File: config.mk
export PLATFORM = asap7
export DESIGN_NAME = pipelined_carry_select_adder
export DESIGN_NICKNAME = d
export VERILOG_FILES = /design/src/rtl/csa_pkg.sv /design/src/rtl/carry_select_block.sv /design/src/rtl/pipelined_carry_select_adder.sv
export SDC_FILE = /design/constraint.sdc
export NUM_CORES = 1
export LEC_CHECK = 0
export CAP_MARGIN = 20
export CORE_ASPECT_RATIO = 1.5
export CORE_MARGIN = 2
export CORE_UTILIZATION = 55
export CORNER = BC
export DETAILED_ROUTE_END_ITERATION = 16
export DONT_BUFFER_PORTS = 1
export PLACE_DENSITY = 0.76
export SKIP_CTS_REPAIR_TIMING = 1
export SYNTH_ARGS = -nofsm -noshare
export SYNTH_HDL_FRONTEND = slang
export SYNTH_HIERARCHICAL = 1
export SYNTH_MINIMUM_KEEP_SIZE = 0
export SYNTH_SLANG_ARGS = --single-unit
File: constraint.sdc
# times in ps, capacitances in fF
create_clock -name clk -period 320 [get_ports clk]
set_input_delay 96 -clock clk [delete_from_list [all_inputs] [get_ports clk]]
set_output_delay 96 -clock clk [all_outputs]
set_load 2 [all_outputs]
File: src/rtl/csa_pkg.sv
// Shared helpers for the pipelined carry-select adder: stage count, configuration check and
// the width-independent part of each stage's payload.
package csa_pkg;

   function automatic int unsigned nblk_of(input int unsigned width, input int unsigned block);
      return (block == 0) ? 1 : width / block;
   endfunction

   function automatic bit cfg_ok(input int unsigned width, input int unsigned block);
      return (block >= 1) && (width >= block) && ((width % block) == 0);
   endfunction

   // Partial sum and remaining operand slices depend on WIDTH/BLOCK and live beside this.
   typedef struct packed {
      logic valid;
      logic carry;
   } stage_ctl_t;

endpackage

File: src/rtl/carry_select_block.sv
// Carry-select block: ripples both carry-in cases in parallel and picks one with the real carry.
module carry_select_block #(
   parameter int unsigned BLOCK = 4
) (
   input  logic [BLOCK-1:0] a,
   input  logic [BLOCK-1:0] bx,
   input  logic             ci,
   output logic [BLOCK-1:0] s,
   output logic             co,
   output logic             cmsb
);
   logic [BLOCK-1:0] p, g, s0, s1;
   logic [BLOCK:0]   c0, c1;

   assign p = a ^ bx;
   assign g = a & bx;

   always_comb begin
      c0    = '0;
      c1    = '0;
      c1[0] = 1'b1;
      for (int i = 0; i < BLOCK; i++) begin
         c0[i+1] = g[i] | (p[i] & c0[i]);
         c1[i+1] = g[i] | (p[i] & c1[i]);
      end
   end

   assign s0   = p ^ c0[BLOCK-1:0];
   assign s1   = p ^ c1[BLOCK-1:0];
   assign s    = ci ? s1 : s0;
   assign co   = ci ? c1[BLOCK] : c0[BLOCK];
   assign cmsb = ci ? c1[BLOCK-1] : c0[BLOCK-1];

endmodule

File: src/rtl/pipelined_carry_select_adder.sv
// Pipelined carry-select adder/subtractor: stage k resolves block k; upper operand slices are
// skewed forward and resolved low sums ride along so a whole result exits at once.
module pipelined_carry_select_adder
   import csa_pkg::*;
#(
   parameter int unsigned WIDTH = 16,
   parameter int unsigned BLOCK = 4
) (
   input  logic             clk,
   input  logic             rst,
   input  logic             in_valid,
   output logic             in_ready,
   input  logic [WIDTH-1:0] a,
   input  logic [WIDTH-1:0] b,
   input  logic             sub,
   input  logic             cin,
   output logic             out_valid,
   input  logic             out_ready,
   output logic [WIDTH-1:0] sum,
   output logic             cout,
   output logic             ovf
);
   localparam int unsigned NBLK = nblk_of(WIDTH, BLOCK);

   if (!cfg_ok(WIDTH, BLOCK)) begin : g_cfg_check
      $error("WIDTH must be a non-zero multiple of BLOCK");
   end

   logic             en;
   logic [WIDTH-1:0] bx_in;
   logic             c0_in;

   assign bx_in = b ^ {WIDTH{sub}};
   assign c0_in = sub | cin;

   for (genvar k = 0; k < NBLK; k++) begin : g_stg
      localparam int unsigned LoW = (k + 1) * BLOCK;

      stage_ctl_t       ctl_q;
      logic [LoW-1:0]   s_q;
      logic [LoW-1:0]   s_in;
      logic             v_in;
      logic [BLOCK-1:0] sa, sbx, ss;
      logic             sci, sco;

      if (k == 0) begin : g_src
         assign sa   = a[BLOCK-1:0];
         assign sbx  = bx_in[BLOCK-1:0];
         assign sci  = c0_in;
         assign v_in = in_valid && en;
         assign s_in = ss;
      end else begin : g_src
         assign sa   = g_stg[k-1].g_fwd.ra_q[BLOCK-1:0];
         assign sbx  = g_stg[k-1].g_fwd.rbx_q[BLOCK-1:0];
         assign sci  = g_stg[k-1].ctl_q.carry;
         assign v_in = g_stg[k-1].ctl_q.valid;
         assign s_in = {ss, g_stg[k-1].s_q};
      end

      if (k == NBLK - 1) begin : g_last
         logic scm, cm_q;

         carry_select_block #(.BLOCK(BLOCK)) u_csb (
            .a   (sa),
            .bx  (sbx),
            .ci  (sci),
            .s   (ss),
            .co  (sco),
            .cmsb(scm)
         );

         always_ff @(posedge clk or posedge rst) begin
            if (rst) begin
               cm_q <= 1'b0;
            end else if (en) begin
               cm_q <= scm;
            end
         end
      end else begin : g_mid
         carry_select_block #(.BLOCK(BLOCK)) u_csb (
            .a   (sa),
            .bx  (sbx),
            .ci  (sci),
            .s   (ss),
            .co  (sco),
            .cmsb()
         );
      end

      // Operand bits above this block, still waiting for their stage.
      if (k < NBLK - 1) begin : g_fwd
         localparam int unsigned HiW = WIDTH - LoW;

         logic [HiW-1:0] ra_q, rbx_q, ra_in, rbx_in;

         if (k == 0) begin : g_op
            assign ra_in  = a[WIDTH-1:BLOCK];
            assign rbx_in = bx_in[WIDTH-1:BLOCK];
         end else begin : g_op
            assign ra_in  = g_stg[k-1].g_fwd.ra_q[HiW+BLOCK-1:BLOCK];
            assign rbx_in = g_stg[k-1].g_fwd.rbx_q[HiW+BLOCK-1:BLOCK];
         end

         always_ff @(posedge clk or posedge rst) begin
            if (rst) begin
               ra_q  <= '0;
               rbx_q <= '0;
            end else if (en) begin
               ra_q  <= ra_in;
               rbx_q <= rbx_in;
            end
         end
      end

      always_ff @(posedge clk or posedge rst) begin
         if (rst) begin
            ctl_q <= '0;
            s_q   <= '0;
         end else if (en) begin
            ctl_q.valid <= v_in;
            ctl_q.carry <= sco;
            s_q         <= s_in;
         end
      end
   end

   assign out_valid = g_stg[NBLK-1].ctl_q.valid;
   assign en        = !out_valid || out_ready;
   assign in_ready  = en;

   // Bubble contents never leave the block.
   assign sum  = out_valid ? g_stg[NBLK-1].s_q : '0;
   assign cout = out_valid & g_stg[NBLK-1].ctl_q.carry;
   assign ovf  = out_valid & (g_stg[NBLK-1].ctl_q.carry ^ g_stg[NBLK-1].g_last.cm_q);

endmodule

==> flow_summary.yaml <==
floorplan:
  die_h_um: 18.2
  core_area_sq_um: 129
  die_x_um: 13.4
  rows: 51
  ios: 58
  dieArea_sq_um: 244
  initial_core_util: 0.572
final_layout:
  register_area_sq_um: 36.8
  final_util: 0.625
  antennaDiodeCount: 0
  syn_to_final_growth_pct: 9.24
  nets: 601
  multiInputGateArea_sq_um: 30.5
  fill_cells: 650
  drive_gt1_frac: 0.265
placement:
  dpl.hpwl_um: 793
  gp_congestion: 0.532
  numPortBuffers: 0
critical_path:
  crit_path_end_kind: "primary output"
  critPathArrivalTime_ps: 185
  path_buf_inv: 1
  rr_endpoint: "g_stg[3].s_q[15]"
  rr_worst_depth: 8
  critPathKind: "flip-flop to primary output"
  endpoint: "sum[0]"
  cp_slowest_cell: "DFFASRHQNx1"
  path_delay_family: "flip-flops"
  start_kind: "flip-flop"
  cp.depth: 2
  cp.required_ps: 224
  cp_max_fo: 32
  crit_path_start: "out_valid"
  r2r_slack_ps: 108
  critical_path.max_stage_delay_ps: 71
  worstReg2RegStart: "g_stg[2].g_fwd.rbx_q[0]"
  path_cells: "BUFx6f > NOR2x1"
global_routing:
  grtUsageTotal: 0.0585
  grt-busiest-layer: "M2"
  m4_usage: 0.0252
  m2_usage: 0.122
  grt_max_degree: 98
  grt_pass1_vias: 3889
  grt-ovfl-total: 0
  grt_first_pass_wirelength_um: 1900
  m3_usage: 0.116
yosys:
  synth_xor_area_frac: 0.0735
  synthCells: 476
  yosys.area.top_type_share: 0.500
  ys.flop_type: "DFFASRHQNx1"
  synth_warnings: 36
  yosys.area_share.simple: 0.0496
  synth_top_area_cell: "DFFASRHQNx1"
  synth.area.top_cells: "DFFASRHQNx1, OA21x2, AOI21x1"
  yosys.cell_count.top_type: "DFFASRHQNx1"
  async_flop_share: 1.00
  synth_adder_area_share: 0.0293
  synth_seq_area_share: 0.500
  synth_cell_types: 23
  synth_area_sq_um: 73.6
  synth_compound_area_frac: 0.262
  ys_ff_latch: 97
  synth_common_cells: "DFFASRHQNx1, OA21x2, INVx1"
  syn_area_per_cell_sq_um: 0.155
  synth_comb_area_leader: "compound AO/OA/AOI/OAI gates"
routing:
  drt-total-wl_um: 1120
  via_per_inst: 6.26
  firstDrtPassIters: 4
  via_count: 4141
  drt_iter0_drc: 148
  drc: 0
  ant_nets: 0
  drt-wirelength-per-cell_um: 1.69
sta:
  fin_crit_sh: 0.879
  rsz0062_at_grt: "no"
  whs_ps: 37.9
  fin_skew_ps: 3.11
  fin_setup_tns_ps: 0
  setup_violations: 0
  slew_viol_final: 0
  min_period_ps: 281
  worst_pin_slew_ps: 162
  slew_headroom: 0.493
  hold_viol_final: 0
  fmax_mhz: 3560
power:
  ir_worst_vdd_mv: 8.53
  finalPower_mw: 2.20
  power_leakage_nw: 35.5
  power.density_nw_per_um2: 27400
run:
  cap_violations: 0
clocking:
  cts_tree: "built"
  htreeDepth: 3
  clk_pin_slew_ps: 20
  cts.path.max_buffers: 2
  numCtsBuffers: 9
  cts-root-buf: "BUFx4"
  cts_sinks: 97
  clock_latency_ps: 48
outcome:
  status: "finished, final reports clean"
worst_hold_path:
  min_path_type: "flip-flop to flip-flop"
## how the worst min path moves through the flow
| stage | startpoint | endpoint | slack, ps | depth (start not counted) |
|---|---|---|---|---|
| 2_1_floorplan | g_stg[3].v_in | out_valid | 38 | 1 |
| 3_3_place_gp | g_stg[3].v_in | out_valid | 39 | 1 |
| 3_5_place_dp | g_stg[1].s_q[0] | g_stg[1].s_q[0] | 39 | 1 |
| 4_1_cts | g_stg[3].v_in | out_valid | 38 | 1 |
| 5_1_grt | g_stg[3].v_in | out_valid | 40 | 1 |
| 6_report | g_stg[3].v_in | out_valid | 38 | 1 |
## worst register-to-register path: cells and delay by family (launching register included)
family / cells / stage delay, ps
adders and majority gates: 3 / 94
DFF: 1 / 41
AOI/OAI and AO/OA: 3 / 39
buffers and inverters: 2 / 27
## layout by cell type, fill, tap and decap left out, types with 5 or more instances in the layout
| cell | instances |
|---|---|
| AOI21x1 | 38 |
| NOR2x1 | 17 |
| AO21x1 | 34 |
| BUFx4 | 9 |
| TIEHIx1 | 97 |
| XNOR2x2 | 20 |
| FAx1 | 8 |
| AND2x2 | 5 |
| OA21x2 | 84 |
| OR2x2 | 5 |
| OAI21x1 | 28 |
| XOR2x2 | 5 |
| XNOR2x1 | 8 |
| OR3x1 | 12 |
| DFFASRHQNx1 | 97 |
| INVx1 | 71 |
## report_power, final
part | total [mW] | switching (mW) | internal (mW)
combinational | 1.02 | 0.500 | 0.524
clock | 0.285 | 0.143 | 0.143
sequential | 0.892 | 0.144 | 0.748
total | 2.20 | 0.787 | 1.42
## cell type report
cell class	count	area share
sequential	97	0.458
multi-input combinational	270	0.379
tie	97	0.0528
inverter	73	0.0403
tap	102	0.0370
clock buffer	14	0.0225
timing repair buffer	7	0.00980
clock inverter	1	0.000907
## stage by stage
stage | setup WS (ps) | std cells | cell area, sq um
after floorplan | 15.8 | 572 | 77.8
after global placement | 53.9 | 646 | 78.5
after detailed placement | 51.8 | 646 | 78.5
after CTS | 42.1 | 661 | 80.4
after global routing | 33.2 | 661 | 80.4
final | 38.8 | 661 | 80.4
## sequential cells by signal, indices dropped and copies added, names as in the netlist
| signal | cells |
|---|---|
| g_stg.sci | 3 |
| g_stg.ctl_q | 1 |
| g_stg.g_fwd.ra_q | 24 |
| g_stg.g_fwd.rbx_q | 24 |
| g_stg.g_last.cm_q | 1 |
| g_stg.s_q | 40 |
| g_stg.v_in | 3 |
| out_valid | 1 |
## metal layers
layer | vias to the layer above | routed length [um]
M7 | - | 0
M6 | 0 | 0
M5 | 0 | 47
M4 | 41 | 107
M3 | 213 | 556
M2 | 2335 | 406
M1 | 1552 | -
## kinds of logic (layout without fill, tap and decap cells)
family,count (synthesis),in the layout
AND/OR/NAND/NOR,41,41
other,1,97
flip-flops,97,97
buffers and inverters,108,95
adder cells (fa/ha/maj),12,12
XOR/XNOR,33,33
AO/OA/AOI/OAI,184,184
Note: power is estimated with default switching activity, not from simulation.
